<file path="config.mk">
export PLATFORM = asap7
export DESIGN_NAME = neur_event_aer_tx_flat
export DESIGN_NICKNAME = d
export VERILOG_FILES = /design/src/rtl/neur_event_aer_tx_if.sv /design/src/rtl/neur_event_aer_tx.sv /design/src/flat_wrapper.sv
export SDC_FILE = /design/constraint.sdc
export NUM_CORES = 1
export LEC_CHECK = 0
export ABC_AREA = 1
export CAP_MARGIN = 20
export CORE_UTILIZATION = 55
export CORNER = TC
export CTS_CLUSTER_SIZE = 10
export DETAILED_ROUTE_END_ITERATION = 8
export DONT_BUFFER_PORTS = 1
export PLACE_DENSITY = 0.73
export SETUP_SLACK_MARGIN = 10.0
export SLEW_MARGIN = 10
export SYNTH_ARGS = -nofsm -noshare
export SYNTH_HDL_FRONTEND = slang
export SYNTH_SLANG_ARGS = --single-unit
</file>
<file path="constraint.sdc">
# times in ps, capacitances in fF
create_clock -name CLK -period 428 [get_ports CLK]
set_input_delay 21.4 -clock CLK [delete_from_list [all_inputs] [get_ports CLK]]
set_output_delay 21.4 -clock CLK [all_outputs]
set_load 2 [all_outputs]
</file>
<file path="src/rtl/neur_event_aer_tx_if.sv">
// AER output bus: the transmitter drives REQ/ADDR and the off-chip receiver returns ACK.
interface neur_event_aer_tx_if #(
  parameter int M = 8
);
  logic         AEROUT_REQ;
  logic [M-1:0] AEROUT_ADDR;
  logic         AEROUT_ACK;

  modport master (output AEROUT_REQ, output AEROUT_ADDR, input AEROUT_ACK);
  modport slave  (input AEROUT_REQ, input AEROUT_ADDR, output AEROUT_ACK);
endinterface

</file>
<file path="src/rtl/neur_event_aer_tx.sv">
// Spike event capture FIFO feeding a four-phase AER transmitter; bursts expand into
// repeated transactions on one address, and overflow is counted rather than stalling the core.
module neur_event_aer_tx #(
  parameter int M       = 8,
  parameter int FIFO_AW = 3
) (
  input  logic                  CLK,
  input  logic                  RST_sync,
  input  logic                  SPI_GATE_ACTIVITY_sync,
  input  logic                  CTRL_NEURMEM_CS,
  input  logic                  CTRL_NEURMEM_WE,
  input  logic [M-1:0]          CTRL_NEURMEM_ADDR,
  input  logic [6:0]            NEUR_EVENT_OUT,
  neur_event_aer_tx_if.master   aer,
  output logic                  EVT_FIFO_EMPTY,
  output logic                  EVT_OVERFLOW,
  output logic [7:0]            EVT_DROP_CNT
);
  localparam int DEPTH = 1 << FIFO_AW;
  localparam int E_W   = M + 3;
  localparam logic [FIFO_AW:0]   CNT_ONE  = (FIFO_AW+1)'(1);
  localparam logic [FIFO_AW:0]   CNT_FULL = (FIFO_AW+1)'(DEPTH);
  localparam logic [FIFO_AW-1:0] PTR_ONE  = FIFO_AW'(1);

  typedef enum logic [1:0] {S_IDLE, S_REQ, S_ACKLOW} state_e;

  state_e             state_q;
  logic [E_W-1:0]     mem_q [DEPTH];
  logic [FIFO_AW-1:0] wr_ptr_q, rd_ptr_q;
  logic [FIFO_AW:0]   cnt_q, cnt_d;
  logic [M-1:0]       tx_addr_q;
  logic [2:0]         rem_q;
  logic               req_q;
  logic               ack_meta_q, ack_s_q;
  logic               ovf_q;
  logic [7:0]         drop_cnt_q;

  logic           capture, full, push, pop, drop;
  logic [E_W-1:0] entry, head;
  logic           unused_evt_bits;

  assign unused_evt_bits = ^NEUR_EVENT_OUT[5:3];

  assign capture = CTRL_NEURMEM_CS & CTRL_NEURMEM_WE & NEUR_EVENT_OUT[6] & ~SPI_GATE_ACTIVITY_sync;
  assign entry   = {CTRL_NEURMEM_ADDR, NEUR_EVENT_OUT[2:0]};
  // Full uses the registered count so a same-cycle pop never rescues a capture into a full FIFO.
  assign full    = (cnt_q == CNT_FULL);
  assign push    = capture & ~full;
  assign drop    = capture & full;
  assign pop     = (state_q == S_IDLE) && (cnt_q != '0);
  assign head    = mem_q[rd_ptr_q];

  always_comb begin
    cnt_d = cnt_q;
    case ({push, pop})
      2'b10:   cnt_d = cnt_q + CNT_ONE;
      2'b01:   cnt_d = cnt_q - CNT_ONE;
      default: cnt_d = cnt_q;
    endcase
  end

  always_ff @(posedge CLK) begin
    if (push) mem_q[wr_ptr_q] <= entry;
  end

  always_ff @(posedge CLK) begin
    if (RST_sync) begin
      wr_ptr_q   <= '0;
      rd_ptr_q   <= '0;
      cnt_q      <= '0;
      ovf_q      <= 1'b0;
      drop_cnt_q <= '0;
      ack_meta_q <= 1'b0;
      ack_s_q    <= 1'b0;
    end else begin
      if (push) wr_ptr_q <= wr_ptr_q + PTR_ONE;
      if (pop)  rd_ptr_q <= rd_ptr_q + PTR_ONE;
      cnt_q      <= cnt_d;
      ack_meta_q <= aer.AEROUT_ACK;
      ack_s_q    <= ack_meta_q;
      if (drop) begin
        ovf_q <= 1'b1;
        if (drop_cnt_q != 8'hFF) drop_cnt_q <= drop_cnt_q + 8'd1;
      end
    end
  end

  // TX FSM: one entry expands into 1 + burst handshakes on the same address.
  always_ff @(posedge CLK) begin
    if (RST_sync) begin
      state_q   <= S_IDLE;
      req_q     <= 1'b0;
      tx_addr_q <= '0;
      rem_q     <= '0;
    end else begin
      case (state_q)
        S_IDLE: if (pop) begin
          tx_addr_q <= head[E_W-1:3];
          rem_q     <= head[2:0];
          req_q     <= 1'b1;
          state_q   <= S_REQ;
        end
        S_REQ: if (ack_s_q) begin
          req_q   <= 1'b0;
          state_q <= S_ACKLOW;
        end
        S_ACKLOW: if (!ack_s_q) begin
          if (rem_q != 3'd0) begin
            rem_q   <= rem_q - 3'd1;
            req_q   <= 1'b1;
            state_q <= S_REQ;
          end else begin
            state_q <= S_IDLE;
          end
        end
        default: begin
          req_q   <= 1'b0;
          state_q <= S_IDLE;
        end
      endcase
    end
  end

  assign aer.AEROUT_REQ  = req_q;
  assign aer.AEROUT_ADDR = tx_addr_q;
  assign EVT_FIFO_EMPTY  = (cnt_q == '0);
  assign EVT_OVERFLOW    = ovf_q;
  assign EVT_DROP_CNT    = drop_cnt_q;
endmodule

</file>
<file path="src/flat_wrapper.sv">
// flat-port wrapper written by rule: the top's interface ports become plain ports
module neur_event_aer_tx_flat 
#(
  parameter int M       = 8,
  parameter int FIFO_AW = 3
)
  (CLK, RST_sync, SPI_GATE_ACTIVITY_sync, CTRL_NEURMEM_CS, CTRL_NEURMEM_WE, CTRL_NEURMEM_ADDR, NEUR_EVENT_OUT, EVT_FIFO_EMPTY, EVT_OVERFLOW, EVT_DROP_CNT, aer_AEROUT_REQ, aer_AEROUT_ADDR, aer_AEROUT_ACK);
  neur_event_aer_tx_if #(.M(M)) aer_i ();
  input  logic CLK;
  input  logic RST_sync;
  input  logic SPI_GATE_ACTIVITY_sync;
  input  logic CTRL_NEURMEM_CS;
  input  logic CTRL_NEURMEM_WE;
  input  logic [M-1:0] CTRL_NEURMEM_ADDR;
  input  logic [6:0] NEUR_EVENT_OUT;
  output logic EVT_FIFO_EMPTY;
  output logic EVT_OVERFLOW;
  output logic [7:0] EVT_DROP_CNT;
  output wire logic [$bits(aer_i.AEROUT_REQ)-1:0] aer_AEROUT_REQ;
  output wire logic [$bits(aer_i.AEROUT_ADDR)-1:0] aer_AEROUT_ADDR;
  input wire logic [$bits(aer_i.AEROUT_ACK)-1:0] aer_AEROUT_ACK;
  assign aer_AEROUT_REQ = aer_i.AEROUT_REQ;
  assign aer_AEROUT_ADDR = aer_i.AEROUT_ADDR;
  assign aer_i.AEROUT_ACK = aer_AEROUT_ACK;
  neur_event_aer_tx #(.M(M), .FIFO_AW(FIFO_AW)) u_core (.CLK(CLK), .RST_sync(RST_sync), .SPI_GATE_ACTIVITY_sync(SPI_GATE_ACTIVITY_sync), .CTRL_NEURMEM_CS(CTRL_NEURMEM_CS), .CTRL_NEURMEM_WE(CTRL_NEURMEM_WE), .CTRL_NEURMEM_ADDR(CTRL_NEURMEM_ADDR), .NEUR_EVENT_OUT(NEUR_EVENT_OUT), .aer(aer_i), .EVT_FIFO_EMPTY(EVT_FIFO_EMPTY), .EVT_OVERFLOW(EVT_OVERFLOW), .EVT_DROP_CNT(EVT_DROP_CNT));
endmodule
</file>
Yosys cells after proc, flatten, opt, wreduce, memory -nomap -nowiden --
Memories as Yosys holds them, arrays and structs flattened. A register that Yosys moved wholly into a read port is not among the register bits. Index checks and enable logic that the tools add are counted.
Storage, ports and cells: flip-flop bits (word level) 35, latch bits 0, RAM bits 88, ROM bits 0, input bits 21, output and inout port bits 19, logic and storage cells 66, memories kept 1
Memory list:
- u_core.mem_q | words 8, bits a word 11, rd ports 1, clocked after Yosys merged registers in 1, wr ports 1, line neur_event_aer_tx.sv:28 | logic [E_W-1:0] mem_q [DEPTH];
Cells by class: add/sub/neg operators 6, $mul 0, div/mod/pow operators 0, $lt $le $gt $ge 0, equality and inequality tests 10, shift-type cells 0, mux-type cells 19, bitwise operators 7, reductions and logical operators 12
Operator list (count):
- $mux 3 | 5
- $add 8x1->8 const B | 1
- $ne 8x8->1 const B | 1
- $pmux 4 s2 | 1
- $reduce_and 4->1 | 2
- $mux 1 | 7
- $add 3x1->3 const B | 2
- $mux 2 | 3
- $ne 2x1->1 const B | 3
- $pmux 2 s3 | 1
- $pmux 3 s2 | 1
- $and 1x1->1 | 5
- $add 4x1->4 const B | 1
- $eq 2x1->1 const B | 2
- $eq 2x2->1 const B | 2
- $eq 4x4->1 const B | 1
- $logic_not 4->1 | 1
- $reduce_and 2->1 | 2
- $reduce_bool 2->1 | 2
- $reduce_bool 4->1 | 1
- $sub 4x1->4 const B | 1
- $pmux 1 s3 | 1
- $reduce_and 3->1 | 1
- $reduce_bool 3->1 | 1
- 5 further kinds | 6

Depth between registers and ports, before layout --
Gate-level depths: netlist of the first run.
depth after elaboration 6, mapped depth 11, depth with buffers taken out 11

Worst setup path after synthesis of the first run --
OpenSTA, ideal clock, no wires.
path kind reg-to-reg, start reg u_core.cnt_q[2], end reg u_core.cnt_q[2], library setup time 21.5 ps, arrival time 296.3 ps, data required time 406.5 ps, slack 110.2 ps, cell stages (with the launch flop) 12, path buffers 0, period minus slack after synthesis 317.8 ps, cells stage by stage DFFHQNx1 NAND2x1 INVx1 AOI21x1 OAI21x1 INVx1 FAx1 XNOR2x2 INVx1 NOR2x1 AOI21x1 AOI21x1
Between the ends: cells in the longest elaborated chain, start to end 5, elaborated cells between the ends (all ways) 11, classes of those cells add/sub (2); eq/ne (3); mux (1); bitwise (2); reduce/logical (3)
RTL lines:
- start: declaration | line neur_event_aer_tx.sv:30 | logic [FIFO_AW:0] cnt_q, cnt_d;
- start signal: assignment | line neur_event_aer_tx.sv:78 | cnt_q <= cnt_d;
- $eq 4x4->1 | line neur_event_aer_tx.sv:47 | assign full = (cnt_q == CNT_FULL);
- $not 1->1 | line neur_event_aer_tx.sv:48 | assign push = capture & ~full;
- $and 1x1->1 | line neur_event_aer_tx.sv:48
- $eq 2x1->1 or $eq 2x2->1 (tied branches) | line neur_event_aer_tx.sv:55 | case ({push, pop})
- $pmux 4 s2 or $reduce_bool 2->1 (tied branches)
Several ways; a longest one is shown, not always the timed one. A chain may end at the register's enable or synchronous reset.

Worst setup path after layout of the first run --
Ends and elaborated chain as after synthesis.

==> flow_results.org, run 1 <==
** Run status
- Outcome :: finished, final reports clean

** GRT
- Across every metal layer, demand over resource in global routing totals 10.5%.
- Global-route wire length before repair :: 3050 um
- Entering global routing, the biggest net connects 45 pins.
- Grt total ovfl :: 0
- Vias in the first global route :: 6328

** Critical path
- Crit path required time :: 497 ps
- STA classifies the critical path endpoint as a register.
- Launch point of the worst path :: u_core.cnt_q[2]$_SDFFE_PP0P_
- CP startpoint kind :: register
- In this run the critical register-to-register path is launched from u_core.cnt_q[2]$_SDFFE_PP0P_.
- The setup path with the least slack is of type register to register.
- Of all nets on the critical path, the largest fanout is 5.
- For the worst setup path, the data arrival time is 408 ps.

** Layout
- The multi-input combinational cells in the finished layout cover a total of 49.9 um2.
- Final #Nets :: 847
- Most frequent cells in the layout :: 145 x AO21x1, 125 x DFFHQNx1, 112 x NAND2x1
- Count of filler cells inserted in the layout :: 840
- Layout area overhead :: 10.9%
- The sequential cells in the finished layout cover a total of 36.8 um2.
- The number of antenna diodes in the final layout is 0.
- Once layout is complete, the cells apart from fillers number 934.
- The library cell used most frequently in the layout, excluding fill and tap cells, is AO21x1.
- Of the cells placed in the final design, the portion with a size suffix greater than 1 is 17.7%.

** Clock network
- Clock tree from TritonCTS :: done
- Gates resized during post-CTS repair numbered 0.
- The H-tree was split into 4 levels.
- After clock tree synthesis, the clock-pin slew on the worst setup and hold paths is 14 ps.
- In this run, CTS created clock tree buffers numbering 17.
- The tree is rooted in a BUFx4.
- The number of setup buffers added after CTS is 0.
- The clock reaches the later pin of the worst-skew pair after 84 ps.
- CTS Sinks :: 126
- The clock passes through at most 2 buffers.

** Route
- Summed over all nets, wire length on M3 after detailed routing comes to 1030 um.
- The routed design uses 168 um of M4 wire.
- Summed over all layers, the routed wires come to 1910 um.
- After the first detailed-routing iteration, the DRC count stood at 125.
- After detailed routing, the average wire length per cell comes to 2.04 um.
- DRC violation count after routing :: 0
- The detailed router placed 6665 vias in this run.
- Antenna-violating nets left :: 0
- In the routed layout, each cell is associated on average with a via count of 7.14.
- For this run, the detailed router's first-pass iteration total came to 4.
- After detailed routing, the wire length on M2 is 672 um.

** Timing
- Final slew viol count :: 0
- Highest attainable clock frequency :: 2.95 GHz
- Worst-Margin Slew :: 206 ps
- Clock tree skew after final layout :: 7.05 ps
- The tightest hold path in the finished design has a slack of 0.849 ps.
- Adding up every negative setup slack in the final design gives 0 ps.
- Subtracting the final worst setup slack from the clock period gives 339 ps.
- RSZ-0062 raised after global routing :: no
- Worst relative slew slack :: 35.6%
- Final Hold Vio Count :: 0
- The worst path uses 79.3% of the clock period.
- Setup violations remaining at the end of the flow were counted as 0.

** Floorplanning
- For this design the top-level I/O count stands at 40.
- Number of cell rows :: 48
- From bottom edge to top edge, the die measures 15.1 um.
- Die Area :: 227 um2
- Die extent in x :: 15.1 um
- Core area :: 169 um2
- Once the floorplan was initialized, standard cells occupied 55.8% of the core.

** Synthesis
- Yosys warnings :: 1
- Area share of the largest cell type after synthesis :: 39.0%
- Summing every instance area after synthesis gives 94.1 um2.
- Total of flip-flops plus latches after synthesis :: 126
- Of the synthesized area, sequential elements account for 39.0%.
- After technology mapping, the gate count stands at 778.
- Largest area contributor in the netlist :: DFFHQNx1
- Ranked by total cell area, the synthesized netlist is headed by DFFHQNx1 39%, AO21x1 13%, NAND2x1 10%.
- After synthesis, the mean cell area works out to 0.121 um2.
- The synthesized netlist contains 28 unique library cells.
- Total nets after synthesis :: 800

** Placed design
- Once detailed placement completed, the half-perimeter wirelength came to 1160 um.
- During placement, the flow inserted port buffers numbering 0.
- Total instance count after detailed placement :: 837
- At the end of routability-driven placement, the weighted congestion stood at 0.576.

** Power and ir drop
- VDD sags by at most 4.04 mV.
- Static power due to leakage :: 93.6 nW
- For this design the ratio of total power to cell area is 13500 mW/mm2.

** Flow run
- The tool flagged a number of max-cap violations equal to 0.

** Min path
- Class of the worst hold path :: primary input to register
- The startpoint identified for the worst hold timing path is NEUR_EVENT_OUT[6].
[critical path: stages, from the launching register on]
cell and delay, ps:
DFFHQNx1 79, NAND2x1 36, INVx1 15, AOI21x1 23, OAI21x1 29, INVx1 27
FAx1 25, XNOR2x2 34, INVx1 13, NOR2x1 15, AOI21x1 12, AOI21x1 13
[layer usage]
layer / track usage, % / share of wire [%] / up-vias
M7: 0 / 0 / -
M6: 0 / 0 / 0
M5: 2.57 / 2.1 / 0
M4: 2.45 / 8.8 / 52
M3: 23.2 / 54 / 373
M2: 22.3 / 35 / 3594
M1: - / - / 2646
[cells by family (layout without fill, tap and decap cells)]
group	Yosys count	after routing	synth area share, %
compound gates	247	247	26.1
xor+xnor	1	1	0.170
fa+ha+maj	1	1	0.217
buf+inv	125	185	7.92
flops	126	126	39.0
simple gates	278	278	26.6
[path summary, 6_finish.rpt]
path                                       to  slack (ps)  cells past startpoint
min          u_core.EVT_OVERFLOW$_SDFFE_PP0P_         0.8                      5
max reg2reg      u_core.cnt_q[2]$_SDFFE_PP0P_          89                     11
max              u_core.cnt_q[2]$_SDFFE_PP0P_          89                     11
min reg2reg         u_core.ack_s_q$_SDFF_PP0_          49                      1
[where the power goes]
group / internal [W] / switching [W] / total, W
sequential: 0.000443 / 0.0000371 / 0.000480
combinational: 0.000203 / 0.000326 / 0.000529
clock: 0.000255 / 0.000145 / 0.000401
total: 0.000902 / 0.000509 / 0.00141
[Yosys cell counts]
| cell | count |
|---|---|
| AO21x1 | 145 |
| DFFHQNx1 | 126 |
| NAND2x1 | 112 |
| INVx1 | 73 |
| OR3x1 | 69 |
| AOI21x1 | 63 |
| NOR2x1 | 61 |
| BUFx2 | 38 |
| OAI21x1 | 25 |
| AND2x2 | 12 |
| OA21x2 | 11 |
| AND3x1 | 10 |
| BUFx3 | 5 |
| BUFx4f | 3 |
| BUFx6f | 3 |
| NOR2x2 | 3 |
| NOR3x1 | 3 |
| OR2x2 | 3 |
| AOI211x1 | 2 |
| NAND2x2 | 2 |
| NAND3x1 | 2 |
| AND2x4 | 1 |
| FAx1 | 1 |
| INVx3 | 1 |
| INVx4 | 1 |
| INVx5 | 1 |
| OA211x2 | 1 |
| XNOR2x2 | 1 |
[through the flow]
step / worst slack (ps) / cell area, um2 / util, % / total power (W)
6_report: 88.6 / 104 / 61.9 / 0.00141
5_1_grt: 75.8 / 104 / 61.9 / 0.00145
4_1_cts: 88.6 / 104 / 61.8 / 0.00141
3_5_place_dp: 88.6 / 94.0 / 55.7 / 0.00101
3_3_place_gp: 95.7 / 94.0 / 55.7 / 0.00100
2_1_floorplan: 110 / 94.1 / - / 0.000955
[sequential cells by signal, indices dropped and copies added, names as in the netlist, named ones only]
signal and flops:
u_core.aer.AEROUT_ADDR 8, u_core.EVT_OVERFLOW 1, u_core.wr_ptr_q 3, u_core.rem_q 3, u_core.state_q 2, u_core.aer.AEROUT_REQ 1, u_core.rd_ptr_q 3, u_core.EVT_DROP_CNT 8
u_core.cnt_q 4, u_core.ack_s_q 1, u_core.ack_meta_q 1, u_core.mem_q 88
[what timing repair did]
| action | CTS | global route |
|---|---|---|
| hold buffers | 63 | 2 |
| hold endpoints to repair | 125 | 4 |
| endpoints found under the setup margin | 0 | 0 |
[layout make-up]
class | count | share of cell area, %
sequential | 126 | 35.2
clock buffer | 26 | 5.01
timing repair buffer | 77 | 5.54
inverter | 76 | 3.32
multi-input combinational | 527 | 47.8
tap | 96 | 2.68
clock inverter | 6 | 0.419
(Power assumes the default switching activity.)
==> run 2: changes to the inputs <==
==> constraint.sdc (replaced) <==
# times in ps, capacitances in fF
create_clock -name CLK -period 330 [get_ports CLK]
set_input_delay 16.5 -clock CLK [delete_from_list [all_inputs] [get_ports CLK]]
set_output_delay 16.5 -clock CLK [all_outputs]
set_load 2 [all_outputs]
==> run 2 against run 1 <==
Net effect:
- sequential cell count did not move
- hold slack better by 4.6 ps
- power up 31%
- cell count grew 1.2%
- maximum frequency up 11%
- largest power group unchanged
==> flow_results.org, run 2 (synthesized netlist as in run 1, its figures left out) <==
** Run status
- Outcome: finished, final reports clean (unchanged).

** Route
- The average wire length per cell after detail routing is 2.04 um (about the same).
- The count of antenna-violating nets left after detailed routing was 0 (unchanged).
- The first-pass iteration count of the detailed router was 4 (unchanged).
- Via total after detailed routing :: 6822 (was 6665)
- The final routed DRC violation total is 0 (unchanged).
- The via density per instance is 7.22 (was 7.14).
- The final routed wirelength across all metal layers was 1930 um (was 1910 um).
- The starting DRC count in detailed routing came to 121 (was 125).

** Layout
- Layout area overhead :: 12.0% (was 10.9%)
- Commonest non-fill, non-tap cell in the layout :: AO21x1 (unchanged)
- The fraction of final layout cells sized beyond drive strength 1 was 18.8% (was 17.7%).
- Area occupied by registers :: 36.8 um2 (about the same)
- Most frequent cells in the layout: 145 x AO21x1, 124 x DFFHQNx1, 112 x NAND2x1 (was 145 x AO21x1, 125 x DFFHQNx1, 112 x NAND2x1).
- Count of filler cells inserted in the layout :: 872 (was 840)
- The final net count is 859 (was 847).
- The number of flip-flops under the largest register name came to 88 (unchanged).
- The number of inserted diodes is 0 (unchanged).
- Register with the highest flop count :: u_core.mem_q (unchanged)
- The area of the multi-input gates was 49.9 um2 (unchanged).

** Critical path
- Arrival time of the worst setup path :: 379 ps (was 408 ps)
- The maximum fanout along the worst path is 5 (unchanged).
- The data required time at the worst endpoint was 404 ps (was 497 ps).
- R2R Setup Slk :: 25 ps (was 89 ps)
- The critical setup path kind is register to register (unchanged).
- Critical path capture point type :: register (unchanged)
- CP startpoint kind :: register (unchanged)

** Placed design
- Post-DP HPWL :: 1230 um (was 1160 um)
- RD Place Congestion :: 0.570 (was 0.576)
- Port bufs :: 0 (unchanged)

** Floorplanning
- The number of top-level pins came to 40 (unchanged).
- Die extent in x :: 15.1 um (unchanged)
- The initial cell density of the core was 55.8% (unchanged).
- The core footprint came to 169 um2 (unchanged).
- Die span in y :: 15.1 um (unchanged)
- The overall die area was 227 um2 (unchanged).
- Number of cell rows :: 48 (unchanged)

** GRT
- Global routing usage summed across all routing layers :: 10.7% (was 10.5%)
- The overall overflow remaining after global route is 0 (unchanged).
- The first-pass GRT wire length was 3120 um (was 3050 um).
- The number of global-route vias before repair came to 6510 (was 6328).
- The maximum number of pins on one net before global-route repair is 45 (unchanged).

** Timing
- The worst hold margin came to 5.46 ps (was 0.849 ps).
- The setup-violating endpoint count in the final report is 0 (unchanged).
- The count of final max-slew check failures is 0 (unchanged).
- The worst-case headroom to the max-slew limit was 47.0% (was 35.6%).
- RSZ-0062 raised after global routing :: no (unchanged)
- The final critical path time including I/O delays and setup was 305 ps (was 339 ps).
- Worst-Margin Slew :: 170 ps (was 206 ps)
- Clock tree skew after final layout :: 5.05 ps (was 7.05 ps)
- Final Hold Vio Count :: 0 (unchanged)
- The final critical-path share of the clock period came to 92.5% (was 79.3%).
- Fin Setup TNS :: 0 ps (unchanged)
- Highest attainable clock frequency :: 3.28 GHz (was 2.95 GHz)

** Min path
- The worst min-delay path category was primary input to register (unchanged).

** Power and ir drop
- Cell area power density :: 17500 mW/mm2 (was 13500 mW/mm2)
- The leakage power of the design is 95.1 nW (was 93.6 nW).
- The final total power came to 0.00185 W (was 0.00141 W).
- The worst supply voltage drop on vdd came to 5.17 mV (was 4.04 mV).

** Clock network
- The clock tree from TritonCTS is done (unchanged).
- The deepest clock path buffer count was 2 (unchanged).
- Clock latency at the later pin of the worst-skew pair :: 84 ps (about the same)
- CTS clock-pin slew for the worst setup and hold paths :: 14 ps (about the same)
- The number of buffers inserted to repair setup after CTS is 0 (unchanged).
- CTS buffer count :: 17 (unchanged)
- Number of levels in the clock H-tree :: 4 (unchanged)
- The clock sink count was 126 (unchanged).
- The CTS root buffer is BUFx4 (unchanged).

** Flow run
- Max-cap violation count :: 0 (unchanged)
==> run 2: cell types whose count changed in the layout (fill, tap and decap cells not counted), sizes merged <==
cell and delta:
BUF +15, INV -4
==> run 2: report_power, final <==
part	total [W]	switching, W	internal (W)
logic	0.000719	0.000433	0.000286
clock network	0.000503	0.000180	0.000323
registers	0.000625	0.0000489	0.000576
total	0.00185	0.000662	0.00118
==> run 2: metal layers <==
metal	up-vias	wire length [um]	global-route usage, %
M1	2669	-	-
M2	3730	697	22.5
M3	373	1030	23.8
M4	50	151	2.38
M5	0	45	2.68
M6	0	0	0
M7	-	0	0
==> run 2: area by class of cell <==
class / instances / area share, %
clock buffer: 29 / 5.01
tap: 96 / 2.66
inverter: 76 / 3.29
clock inverter: 2 / 0.138
multi-input combinational: 527 / 47.4
timing repair buffer: 89 / 6.67
sequential: 126 / 34.9
==> run 2: critical path, stage by stage (launching register included) <==
cell and delay (ps):
DFFHQNx1 73, NAND2x1 41, NOR2x1 23, OAI21x1 18, INVx1 19, FAx1 26, XNOR2x2 40, INVx1 14
NOR2x1 16, AOI21x1 15, AOI21x1 10
==> run 2: path summary, 6_finish.rpt <==
check / start / end / cells after the start
hold / removal: aer_AEROUT_ACK / u_core.ack_meta_q$_SDFF_PP0_ / 5
setup / recovery: u_core.cnt_q[0]$_SDFFE_PP0P_ / u_core.cnt_q[2]$_SDFFE_PP0P_ / 10
hold reg to reg: u_core.ack_meta_q$_SDFF_PP0_ / u_core.ack_s_q$_SDFF_PP0_ / 1
setup reg to reg: u_core.cnt_q[0]$_SDFFE_PP0P_ / u_core.cnt_q[2]$_SDFFE_PP0P_ / 10
==> run 2: per-stage QoR <==
stage / cells / util (%) / instance area, um2 / setup slack (ps)
after floorplan: 778 / - / 94.1 / 12.2
after global placement: 846 / 56.3 / 95.0 / 24.9
after detailed placement: 846 / 56.3 / 95.0 / 20.7
after CTS: 945 / 62.5 / 105 / 20.6
after global routing: 945 / 62.5 / 105 / 16.3
final: 945 / 62.5 / 105 / 24.9
==> run 2: repair_timing <==
action	in CTS	in global routing
gates resized for setup	0	1
hold buffers	68	0
endpoints found under the hold margin	126	0
setup endpoints to repair	0	1
